### src/rtl/mem_pkg.sv
// Shared definitions for the I/D cache memory arbiter.
package mem_pkg;

    localparam int ADDR_W_DEF   = 28;
    localparam int BLOCK_W_DEF  = 128;
    localparam int MAX_WAIT_DEF = 255;

    // Requester ids; the round-robin picker relies on these being 0/1
    localparam logic REQ_I = 1'b0;
    localparam logic REQ_D = 1'b1;

    typedef enum logic [1:0] {
        IDLE    = 2'd0,
        GRANT_I = 2'd1,
        GRANT_D = 2'd2,
        DONE    = 2'd3
    } arb_state_e;

endpackage

### src/rtl/rr_pick2.sv
// Two-way round-robin selector: on a tie the side that did not win last time wins.
module rr_pick2
    import mem_pkg::*;
(
    input  logic ireq_i,
    input  logic dreq_i,
    input  logic last_i,
    output logic gnt_o,
    output logic vld_o
);

    // Tie goes to the id opposite to the last grant
    always_comb begin
        vld_o = ireq_i | dreq_i;
        if (ireq_i && dreq_i) begin
            gnt_o = ~last_i;
        end else if (dreq_i) begin
            gnt_o = REQ_D;
        end else begin
            gnt_o = REQ_I;
        end
    end

endmodule

### src/rtl/mem_arbiter.sv
// Shares one block-wide memory port between the I-cache (refills) and the
// D-cache (refills and write-backs); one transaction in flight at a time.
module mem_arbiter
    import mem_pkg::*;
#(
    parameter int ADDR_W   = ADDR_W_DEF,
    parameter int BLOCK_W  = BLOCK_W_DEF,
    parameter int MAX_WAIT = MAX_WAIT_DEF
) (
    input  logic               CLK,
    input  logic               RESETN,
    input  logic               I_READ,
    input  logic [ADDR_W-1:0]  I_ADDRESS,
    output logic [BLOCK_W-1:0] I_READDATA,
    output logic               I_BUSYWAIT,
    input  logic               D_READ,
    input  logic               D_WRITE,
    input  logic [ADDR_W-1:0]  D_ADDRESS,
    input  logic [BLOCK_W-1:0] D_WRITEDATA,
    output logic [BLOCK_W-1:0] D_READDATA,
    output logic               D_BUSYWAIT,
    output logic               MEM_READ,
    output logic               MEM_WRITE,
    output logic [ADDR_W-1:0]  MEM_ADDRESS,
    output logic [BLOCK_W-1:0] MEM_WRITEDATA,
    input  logic [BLOCK_W-1:0] MEM_READDATA,
    input  logic               MEM_BUSYWAIT,
    output logic               ERROR
);

    // Watchdog counter is at least 8 bits wide
    localparam int CNT_W = ($clog2(MAX_WAIT + 1) > 8) ? $clog2(MAX_WAIT + 1) : 8;
    localparam logic [CNT_W-1:0] WMAX = CNT_W'(MAX_WAIT);

    arb_state_e         state_q;
    logic               gnt_q;
    logic               last_q;
    logic               mem_read_q;
    logic               mem_write_q;
    logic [ADDR_W-1:0]  mem_addr_q;
    logic [BLOCK_W-1:0] mem_wdata_q;
    logic [BLOCK_W-1:0] i_rdata_q;
    logic [BLOCK_W-1:0] d_rdata_q;
    logic [CNT_W-1:0]   wcnt_q;
    logic [CNT_W-1:0]   wcnt_d;
    logic               error_q;

    logic d_req;
    logic pick_gnt;
    logic pick_vld;

    // A simultaneous D_READ/D_WRITE is a write; either one is a D request
    assign d_req  = D_READ | D_WRITE;
    assign wcnt_d = wcnt_q + CNT_W'(1);

    rr_pick2 u_pick (
        .ireq_i (I_READ),
        .dreq_i (d_req),
        .last_i (last_q),
        .gnt_o  (pick_gnt),
        .vld_o  (pick_vld)
    );

    // Arbitration FSM, memory-side registers, read capture and watchdog
    always_ff @(posedge CLK or negedge RESETN) begin
        if (!RESETN) begin
            state_q     <= IDLE;
            gnt_q       <= REQ_I;
            last_q      <= REQ_D;
            mem_read_q  <= 1'b0;
            mem_write_q <= 1'b0;
            mem_addr_q  <= '0;
            mem_wdata_q <= '0;
            i_rdata_q   <= '0;
            d_rdata_q   <= '0;
            wcnt_q      <= '0;
            error_q     <= 1'b0;
        end else begin
            case (state_q)
                IDLE: begin
                    if (pick_vld) begin
                        gnt_q  <= pick_gnt;
                        last_q <= pick_gnt;
                        wcnt_q <= '0;
                        if (pick_gnt == REQ_I) begin
                            state_q    <= GRANT_I;
                            mem_addr_q <= I_ADDRESS;
                            mem_read_q <= 1'b1;
                        end else begin
                            state_q    <= GRANT_D;
                            mem_addr_q <= D_ADDRESS;
                            if (D_WRITE) begin
                                mem_write_q <= 1'b1;
                                mem_wdata_q <= D_WRITEDATA;
                            end else begin
                                mem_read_q <= 1'b1;
                            end
                        end
                    end
                end
                GRANT_I, GRANT_D: begin
                    if (!MEM_BUSYWAIT) begin
                        // Capture even if the requester already dropped its request
                        if (mem_read_q) begin
                            if (gnt_q == REQ_I) i_rdata_q <= MEM_READDATA;
                            else                d_rdata_q <= MEM_READDATA;
                        end
                        mem_read_q  <= 1'b0;
                        mem_write_q <= 1'b0;
                        state_q     <= DONE;
                    end else if (wcnt_q != WMAX) begin
                        // Saturating busy count; the transaction keeps waiting
                        wcnt_q <= wcnt_d;
                        if (wcnt_d == WMAX) error_q <= 1'b1;
                    end
                end
                DONE:    state_q <= IDLE;
                default: state_q <= IDLE;
            endcase
        end
    end

    // Busywait drops only in the DONE cycle of the granted side; forced low in reset
    assign I_BUSYWAIT = RESETN & I_READ & ~((state_q == DONE) && (gnt_q == REQ_I));
    assign D_BUSYWAIT = RESETN & d_req  & ~((state_q == DONE) && (gnt_q == REQ_D));

    assign I_READDATA    = i_rdata_q;
    assign D_READDATA    = d_rdata_q;
    assign MEM_READ      = mem_read_q;
    assign MEM_WRITE     = mem_write_q;
    assign MEM_ADDRESS   = mem_addr_q;
    assign MEM_WRITEDATA = mem_wdata_q;
    assign ERROR         = error_q;

endmodule
### config.mk
export PLATFORM = ihp-sg13g2
export DESIGN_NAME = mem_arbiter
export DESIGN_NICKNAME = d
export VERILOG_FILES = /design/src/rtl/mem_pkg.sv /design/src/rtl/rr_pick2.sv /design/src/rtl/mem_arbiter.sv
export SDC_FILE = /design/constraint.sdc
export NUM_CORES = 1
export LEC_CHECK = 0
export ABC_AREA = 0
export BUFFER_PORTS_ARGS = -buffer_cell sg13g2_buf_2
export CAP_MARGIN = 20
export CORE_ASPECT_RATIO = 1.1
export CORE_MARGIN = 20
export CORE_UTILIZATION = 53
export CTS_CLUSTER_SIZE = 4
export DETAILED_ROUTE_END_ITERATION = 7
export GPL_ROUTABILITY_DRIVEN = 0
export PLACE_DENSITY = 0.87
export SETUP_SLACK_MARGIN = 0.1
export SLEW_MARGIN = 20
export SYNTH_ARGS = -nofsm -noshare
export SYNTH_HDL_FRONTEND = slang
export SYNTH_SLANG_ARGS = --single-unit
### constraint.sdc
create_clock -name CLK -period 1.95 [get_ports CLK]
set_input_delay 0.195 -clock CLK [delete_from_list [all_inputs] [get_ports CLK]]
set_output_delay 0.195 -clock CLK [all_outputs]
set_load 0.05 [all_outputs]
# Word-level counts from Yosys, hierarchy flattened
# Index checks and enable logic that the tools add are counted.
# Widths: inputs -> output; s select.
# totals
regBits	427
input_bits	318
out_inout_bits	417
elab_cells	70
# op_classes
addsub	1
n_eq_ne	12
muxes	20
n_bitwise	11
n_reduce_logical	15
# ops
operator	count
$mux 28	1
$mux 8	3
$reduce_and 4->1	6
$pmux 8 s2	1
$ne 2x2->1 const B	6
$mux 1	9
$add 8x1->8 const B	1
$eq 8x8->1 const B	1
$ne 8x8->1 const B	1
$mux 2	3
$pmux 2 s3	1
$not 1->1	5
$reduce_and 5->1	1
$and 1x1->1	4
$eq 2x2->1 const B	2
$pmux 1 s2	2
$reduce_and 2->1	2
$logic_and 1x1->1	3
$ne 3x3->1 const B	1
$eq 2x1->1 const B	1
$logic_not 2->1	1
$or 1x1->1	2
$reduce_bool 2->1	1
$reduce_or 2->1	1

# Longest topological paths before layout
# Gate-level depths: netlist (run 1).
# logic_depth
word_depth	6
depth_mapped	8

# Hierarchy
# Synthesis (run 1) repeated with hierarchy kept, for this count alone.
# unflattened
cells_unflattened	1068
hier_area_um2	31067.8
# by_module_without_submodules
mod	instances	cells_per_inst	area_each_um2	seq_area_each_um2
mem_arbiter	1	1065	31044.2	20918.2
rr_pick2	1	3	23.6	0.0

# Least setup slack after synthesis (run 1)
# No wires, ideal clock.
# synth_timing
kind	reg2reg
start	register state_q[0]
end	register i_rdata_q[100] (netlist: I_READDATA[100])
setup_time_ns	0.123
t_arrival_ns	0.995
t_required_ns	1.827
setup_slack_ns	0.832
stages_incl_launch_ff	9
n_path_buf	4
period_less_slack_ns	1.118
cell_sequence	dfrbpq_1 -> buf_16 -> xnor2_1 -> nor2_2 -> and3_1 -> buf_8 -> buf_16 -> buf_8 -> mux2_1
# synth_via
elab_chain_cells	3
# synth_lines
item	line_no	source
start: declaration	mem_arbiter.sv:35	arb_state_e state_q;
start signal: assignment	mem_arbiter.sv:67	state_q <= IDLE;
start signal: assignment	mem_arbiter.sv:86	state_q <= GRANT_I;
start signal: assignment	mem_arbiter.sv:90	state_q <= GRANT_D;
$eq 2x1->1 or $eq 2x2->1 (tied branches)	mem_arbiter.sv:79	case (state_q)
$reduce_or 2->1 (*)	mem_arbiter.sv:79	
$reduce_and 4->1 (no source line) (*)	--	
end signal: assignment	mem_arbiter.sv:74	i_rdata_q <= '0;
end signal: assignment	mem_arbiter.sv:105	if (gnt_q == REQ_I) i_rdata_q <= MEM_READDATA;
end: declaration	mem_arbiter.sv:42	logic [BLOCK_W-1:0] i_rdata_q;
# Mark *: on every way between the ends. The rest lies on a longest branch, timed or not.
# A chain may end at the register's enable or synchronous reset.

# Worst setup path after layout (run 1)
# layout_timing
start	register state_q[0]
end	register mem_addr_q[7] (netlist: MEM_ADDRESS[7])
# layout_via
elab_chain_cells	2
# layout_lines
item	line_no	source
$logic_not 2->1	mem_arbiter.sv:79	
$reduce_and 2->1 (no source line)	--	
end signal: assignment	mem_arbiter.sv:72	mem_addr_q <= '0;
end signal: assignment	mem_arbiter.sv:87	mem_addr_q <= I_ADDRESS;
end signal: assignment	mem_arbiter.sv:91	mem_addr_q <= D_ADDRESS;
end: declaration	mem_arbiter.sv:40	logic [ADDR_W-1:0] mem_addr_q;
# No other way between the ends.

==> run metrics, run 1 <==
Tcrit/Tclk final 95.2%; Hold Path End MEM_ADDRESS[18]; failing checks fanout limit; global-route wire length before repair 169000 µm; row cnt 66; Final setup viols 0; worst vdd ir 20.7 mV; Core Box Area 57600 µm²; Crit path required time 2.23 ns; Post-Synthesis Cells 1077; max cap viols 0; width of the die 271 µm; Critical Setup Path Class reg2reg; Synth top area share 67.0%; post-detailed-placement half-perimeter wirelength 69100 µm; Pwr per Cell Area 1060 nW/µm²; Worst EP arrival 2.13 ns; Seq cells post-synth 427; height of the die 295 µm; internal reg-to-reg setup slack 0.09 ns; biggest area consumer among synthesized cells dfrbpq_1; CP endpoint kind flop; clk sink count 427; max-fanout violation count 1; Worst R2R Path Depth 8; Slew headroom 81.9%; worst-margin pin slew 0.454 ns; WL/cell 53.4 µm; area delta synth->final 56.0%; cts bufs inserted 124; P_leak 1210 nW; top cells by area, synth dfrbpq_1 67%, mux2_1 22%, buf_16 2.3%; gr busiest metal Metal2; GRT Total Usage 19.6%; Hold Violations, Final 0; syn_nets 1395; Initial Util 54.2%; antenna fix cells 0; Longest Clk Path Bufs 3; CTS tree done; Final #Nets 2682; I/O Pins 735; Metal3 Use GR 26.3%; Clock Latency Late Sink 0.41 ns; antenna violations before repair 0; 1st-pass router iterations 5; total power 0.0517 W; # fillers 1365; Period minus WS final 1.86 ns; synth unique cells 33; clk slew on worst S/H paths 0.02 ns; grt ovf 0; Vias 17100; sequential-to-total area share from yosys stat 67.0%; fin. max-slew vios 0; Critical Path Start Type flop; status finished, violations left; unrepaired setup endpoints after global routing false; cell count of the worst hold path 3; Vias/cell 7.24; Hold Path Origin I_ADDRESS[18]; synthesized cell area 31200 µm²; drt initial violations 1860; Max Fclk 539 MHz; PortBufs 734; Max H-tree Level 4; share of cells above drive strength 1 38.2%; number of global-route vias before repair 16500; DR DRC count 0; syn_area_per_cell 29.0 µm²; clk_skew 0.0139 ns; root buf cell buf_8; CP max FO 8; Routed Antenna Nets 0; Ys Warns 1; Critical R2R Capture MEM_ADDRESS[7]; GRT Metal2 Usage 51.0%; GR Layer Usage Metal4 4.31%; largest net degree at the start of global routing 17; final wirelength 127000 µm; Tap Cells 0; Die Area 79900 µm²; reg2reg start state_q[0]; worst min path class in2reg; setup total negative slack 0 ns
per-layer routing:
layer / vias to the layer above / wire length, µm
Metal2: 8793 / 62800
Metal4: 43 / 14600
Metal1: 6730 / -
Metal5: - / 350
Metal3: 1567 / 48800
synthesized netlist by cell type:
| library cell | number |
|---|---|
| nor3_1 | 2 |
| a22oi_1 | 3 |
| buf_1 | 9 |
| buf_16 | 16 |
| o21ai_1 | 7 |
| nor4_1 | 1 |
| inv_1 | 7 |
| nand2_1 | 63 |
| or3_2 | 2 |
| or2_1 | 3 |
| and3_1 | 2 |
| and2_1 | 2 |
| or2_2 | 2 |
| nor4_2 | 1 |
| a21o_1 | 4 |
| buf_4 | 2 |
| nand2_2 | 1 |
| nor2_1 | 5 |
| xor2_1 | 1 |
| buf_8 | 26 |
| dfrbpq_1 | 427 |
| nand4_1 | 1 |
| a221oi_1 | 1 |
| nand3b_1 | 4 |
| a21oi_1 | 6 |
| buf_2 | 16 |
| mux2_1 | 385 |
| nor2b_1 | 1 |
| and4_1 | 2 |
| nor2_2 | 1 |
| nand2b_1 | 5 |
| nand3_1 | 67 |
| xnor2_1 | 2 |
where the power goes:
part | total (W) | switching (W) | internal [W]
Sequential | 0.0203 | 0.00241 | 0.0179
Clock | 0.0136 | 0.00403 | 0.00952
Combinational | 0.0179 | 0.0118 | 0.00607
layout by cell type, fill, tap and decap left out, types with 4 or more instances in the layout:
master,netlist,layout
buf_1,9,156
mux2_1,385,385
buf_8,26,4
nand2_1,63,63
o21ai_1,7,7
buf_4,2,6
dfrbpq_1,427,427
a21oi_1,6,6
nand3b_1,4,4
inv_1,7,8
buf_2,16,755
nand3_1,67,67
nand2b_1,5,4
a21o_1,4,4
buf_16,16,128
dlygate4sd3_1,0,310
metrics by stage:
step | std cells | area [µm²] | hold slack (ns) | setup slack [ns] | util (%)
after floorplan | 1077 | 31200 | 0.266 | 0.832 | -
after global placement | 1923 | 37700 | 0.279 | 0.460 | 65.5
after detailed placement | 1926 | 37800 | 0.282 | 0.319 | 65.6
after CTS | 2365 | 48600 | 0.00318 | 0.116 | 84.4
after global routing | 2368 | 48700 | 0.00921 | 0.0882 | 84.5
final | 2368 | 48700 | 0.0353 | 0.0944 | 84.5
worst max path at each step:
stage / from / to / cells past startpoint
6_report: state_q[0] / MEM_ADDRESS[7] / 8
5_1_grt: state_q[0] / MEM_ADDRESS[24] / 8
3_5_place_dp: state_q[0] / MEM_WRITEDATA[85] / 7
3_3_place_gp: MEM_BUSYWAIT / D_READDATA[114] / 7
4_1_cts: state_q[0] / MEM_ADDRESS[20] / 8
2_1_floorplan: state_q[0] / I_READDATA[100] / 8
worst max-delay path, cell delays in order (launching register included):
cell and delay (ns):
dfrbpq_1 0.21, buf_1 0.17, or2_2 0.20, nor2_2 0.14, buf_2 0.17, buf_1 0.15, nand3_1 0.15, nand3_1 0.09
dlygate4sd3_1 0.43
cells by family (layout without fill, tap and decap cells):
logic type	count (synthesis)	in the layout	share of synthesized area, %
AOI/OAI and AO/OA	21	21	0.691
DFF	427	427	67.0
and+or+nand+nor	165	165	4.61
xor gates and xnor gates	3	3	0.139
buffers and inverters	76	1367	5.18
muxes	385	385	22.4
flip-flops by register name, indices dropped and copies added (netlist names), 2 cells and up:
| register | cells |
|---|---|
| D_READDATA | 128 |
| I_READDATA | 128 |
| MEM_ADDRESS | 28 |
| MEM_WRITEDATA | 128 |
| state_q | 2 |
| wcnt_q | 8 |
timing repair:
item | in CTS | in global routing
gates resized for setup | 0 | 8
hold buffers | 309 | 1
setup buffers | 0 | 2
setup endpoints to repair | 0 | 59
hold endpoints to repair | 402 | 1
layout make-up:
type	count	area, µm²	area share (%)
clock buffer	129	5830	12.0
clock inverter	1	5.44	0.0112
inverter	7	38.1	0.0783
multi-input combinational	574	8700	17.9
sequential	427	20900	43.0
timing repair buffer	1230	13200	27.1
Power figures use the tool's default switching activity.
==> run 2, diff against run 1 <==
Settings changed: CORE_UTILIZATION 53 to 50, PLACE_DENSITY 0.87 to 0.83.
Clock period 1.95 ns to 2.05 ns, I/O delays scaled along.
==> run metrics, run 2 (synthesized netlist as in run 1, its figures left out) <==
status finished, violations left; failing checks fanout limit; area delta synth->final 55.6%; Critical Setup Path Class reg2reg; worst vdd ir 19.6 mV; CTS tree done; drt initial violations 1537; CP max FO 8; worst-margin pin slew 0.413 ns; Final Worst Setup Slack 0.144 ns; unrepaired setup endpoints after global routing false; grt ovf 0; Max Fclk 525 MHz; final wirelength 115000 µm; most used cell, CP buf_1; Final #Nets 2666; placed cells 1915; Critical Path Start Type flop; max cap viols 0; Pwr per Cell Area 999 nW/µm²; CP bufs+invs 4; most frequent cells in the layout 763 x buf_2, 427 x dfrbpq_1, 385 x mux2_1; Core Box Area 61200 µm²; sequential share of power 39.5%; register area 20900 µm²; internal reg-to-reg setup slack 0.14 ns; fin. max-slew vios 0; combinational power share 34.3%; width of the die 278 µm; antenna fix cells 0; 1st-pass router iterations 5; Routed Antenna Nets 0; # Post-CTS Setup Buffers 0; clock network fraction of total power 26.2%; Tcrit/Tclk final 93.0%; antenna violations before repair 0; Final setup viols 0; Vias/cell 6.76; Die Area 84100 µm²; Longest Clk Path Bufs 3; row cnt 68; WL/cell 49.0 µm; Multi-input gate area 8690 µm²; clk sink count 427; setup total negative slack 0 ns; Setup WS pre-CTS 0.224 ns; I/O Pins 735; number of global-route vias before repair 15900; CP endpoint kind flop; Sw Ratio 34.4%; largest net degree at the start of global routing 17; global-route wire length before repair 157000 µm; Hold Violations, Final 0; Post-Layout Cell Count 2352; height of the die 302 µm; Max H-tree Level 4; critical path's largest stage delay 0.43 ns; Crit path required time 2.33 ns; Crit path max-delay family buffers and inverters; internal power 0.0319 W; Vias 15900; commonest non-fill, non-tap cell in the layout buf_2; GRT Total Usage 17.2%; cts bufs inserted 124; Slew headroom 83.5%; critical path cell sequence buf_1 -> nor2_1 -> nand2b_2 -> buf_1 -> buf_1 -> nand2_1 -> nand3_1 -> dlygate4sd3_1; Clock Latency Late Sink 0.41 ns; max-fanout violation count 1; root buf cell buf_8; DR DRC count 0; post-detailed-placement half-perimeter wirelength 67000 µm; total power 0.0486 W; clk slew on worst S/H paths 0.02 ns; worst min path class in2reg; Period minus WS final 1.91 ns; Initial Util 51.0%; Tap Cells 0; clk_skew 0.0107 ns; P_leak 1430 nW; critical path's slowest cell dlygate4sd3_1; share of cells above drive strength 1 38.9%; Worst EP arrival 2.19 ns; P_sw 0.0167 W; # fillers 1722; PortBufs 734
-- run 2: cell types whose count changed in the layout (fill, tap and decap cells not counted), sizes merged --
cell,before,now
buf,1049,1036
dlygate4sd3,310,307
-- run 2: worst reg2reg max path, stage delays in order (launching register included) --
cell and delay (ns):
dfrbpq_1 0.19, buf_1 0.16, nor2_1 0.22, nand2b_2 0.22, buf_1 0.19, buf_1 0.17, nand2_1 0.10, nand3_1 0.10
dlygate4sd3_1 0.43
-- run 2: layer usage --
layer	vias to the layer above	wire, µm	global-route usage [%]
Metal5	-	37	0
Metal4	12	10600	3.33
Metal3	1102	45300	23.5
Metal2	8097	59500	44.8
Metal1	6696	-	-
-- run 2: stage by stage --
stage / hold slack, ns / area [µm²] / util (%)
floorplan: 0.266 / 31200 / -
global placement: 0.272 / 37700 / 61.6
detailed placement: 0.277 / 37700 / 61.6
CTS: 0.00297 / 48600 / 79.3
global route: 0.00545 / 48600 / 79.4
finish: 0.0418 / 48600 / 79.4
-- run 2: worst paths after layout --
check	startpoint	end	cells after the start
setup / recovery	state_q[0]	MEM_ADDRESS[4]	8
hold / removal	MEM_READDATA[36]	I_READDATA[36]	2
setup reg to reg	state_q[0]	MEM_ADDRESS[4]	8
hold reg to reg	ERROR	ERROR	1
max in group asynchronous	RESETN	I_READDATA[113]	5
min in group asynchronous	RESETN	I_READDATA[0]	2
-- run 2: layout make-up --
class / instances / share of cell area (%)
Clock buffer: 129 / 12.0
Inverter: 7 / 0.0784
Clock inverter: 1 / 0.0112
Sequential cell: 427 / 43.1
Multi-Input combinational cell: 574 / 17.9
Timing Repair Buffer: 1214 / 27.0
-- run 2: timing repair --
item,in CTS,in global routing
gates resized for setup,0,4
hold buffers,306,1
endpoints found under the setup margin,0,12
endpoints found under the hold margin,393,1
-- run 2: power groups by stage --
| stage | clock network [W] | registers (W) | logic, W |
|---|---|---|---|
| after floorplan | 0 | 0.0247 | 0.00424 |
| after global placement | 0 | 0.0186 | 0.0148 |
| after detailed placement | 0 | 0.0187 | 0.0151 |
| after CTS | 0.0124 | 0.0188 | 0.0160 |
| after global routing | 0.0130 | 0.0194 | 0.0171 |
| final | 0.0127 | 0.0192 | 0.0167 |
==> run 3, diff against run 2 <==
Settings changed: CAP_MARGIN 20 to 15, CORE_MARGIN 20 to 25.
==> run metrics, run 3 (synthesized netlist as in run 1, its figures left out) <==
width of the die 288 µm; Routed Antenna Nets 0; fin. max-slew vios 0; antenna fix cells 0; grt ovf 0; post-detailed-placement half-perimeter wirelength 71700 µm; share of cells above drive strength 1 38.7%; drt initial violations 1939; clk sink count 427; critical path cell sequence buf_1 -> nor2_2 -> and3_2 -> buf_1 -> buf_1 -> nand2_1 -> nand3_1 -> dlygate4sd3_1; critical path's largest stage delay 0.38 ns; WHS 0.0486 ns; Final setup viols 0; Hold Violations, Final 0; cell area after layout 48600 µm²; area delta synth->final 55.5%; Worst EP arrival 2.07 ns; Tcrit/Tclk final 87.2%; number of global-route vias before repair 15900; status finished, violations left; failing checks fanout limit; I/O Pins 735; Clock Latency Late Sink 0.41 ns; Critical Path Start Type flop; dpl cell area 37700 µm²; Final #Nets 2667; Crit path required time 2.33 ns; max-fanout violation count 1; Tap Cells 0; top sig layer Metal5; CTS tree done; largest net degree at the start of global routing 17; Pwr per Cell Area 1000 nW/µm²; Metal2 wire length 62700 µm; Longest Clk Path Bufs 3; Critical Setup Path Class reg2reg; root buf cell buf_8; Period minus WS final 1.79 ns; max cap viols 0; Max Fclk 560 MHz; CP endpoint kind flop; final wirelength 120000 µm; worst min path class in2reg; clk slew on worst S/H paths 0.02 ns; unrepaired setup endpoints after global routing false; DR DRC count 0; most used cell, CP buf_1; PortBufs 734; height of the die 312 µm; row cnt 68; Vias/cell 6.80; Initial Util 51.1%; Slew headroom 78.1%; setup total negative slack 0 ns; worst vdd ir 15.5 mV; GRT Total Usage 16.7%; Crit path max-delay family buffers and inverters; CP max FO 8; antenna violations before repair 0; critical path's slowest cell dlygate4sd3_1; WL/cell 51.2 µm; Vias 16000; CP bufs+invs 4; P_leak 1420 nW; global-route wire length before repair 163000 µm; Metal4 wire length 10600 µm; # fillers 1756; Max H-tree Level 4; clk_skew 0.0160 ns; cts bufs inserted 124; Metal3 wire len 47000 µm; Core Box Area 61100 µm²; most frequent cells in the layout 760 x buf_2, 427 x dfrbpq_1, 385 x mux2_1; commonest non-fill, non-tap cell in the layout buf_2; worst-margin pin slew 0.549 ns; 1st-pass router iterations 5; Die Area 90000 µm²
[run 3: worst paths after layout]
kind                       slack [ns]         endpoint         start  cells after the start
max in group asynchronous        1.10   D_READDATA[36]        RESETN                      4
setup / recovery                 0.26  MEM_ADDRESS[25]    state_q[0]                      8
hold reg to reg                  0.29            ERROR         ERROR                      1
setup reg to reg                 0.26  MEM_ADDRESS[25]    state_q[0]                      8
min in group asynchronous        0.09   I_READDATA[40]        RESETN                      1
hold / removal                   0.05   MEM_ADDRESS[0]  I_ADDRESS[0]                      3
[run 3: stage by stage]
| step | instances | utilization (%) | setup WS [ns] | total power (W) |
|---|---|---|---|---|
| 2_1_floorplan | 1077 | - | 0.932 | 0.0290 |
| 3_3_place_gp | 1915 | 61.7 | 0.519 | 0.0335 |
| 3_5_place_dp | 1915 | 61.7 | 0.458 | 0.0339 |
| 4_1_cts | 2349 | 79.4 | 0.270 | 0.0472 |
| 5_1_grt | 2353 | 79.5 | 0.178 | 0.0497 |
| 6_report | 2353 | 79.5 | 0.263 | 0.0487 |
[run 3: repair_timing]
item                       4_1_cts  5_1_grt
setup endpoints to repair        0       15
hold buffers                   304        2
hold endpoints to repair       400        2
setup buffers                    0        2
gates resized for setup          0        4
[run 3: per-layer routing]
metal	up-vias	track usage [%]
Metal3	1109	22.9
Metal1	6711	-
Metal4	30	2.66
Metal5	-	0
Metal2	8140	43.7
[run 3: where the power goes]
part | internal, W | total, W | switching [W]
sequential | 0.0170 | 0.0192 | 0.00212
combinational | 0.00577 | 0.0168 | 0.0110
clock | 0.00906 | 0.0127 | 0.00369
[run 3: cell type report]
type                    instances  area [µm²]  share of cell area [%]
clock buffers                 129        5830                    12.0
clock inverters                 1        5.44                  0.0112
inverters                       7        38.1                  0.0785
multi-input cells             574        8700                    17.9
flip-flops and latches        427       20900                    43.1
repair buffers               1215       13100                    26.9
[run 3: worst min-delay path, stage by stage]
cell and delay, ns:
buf_2 0.06, nand3_1 0.05, nand3_1 0.10
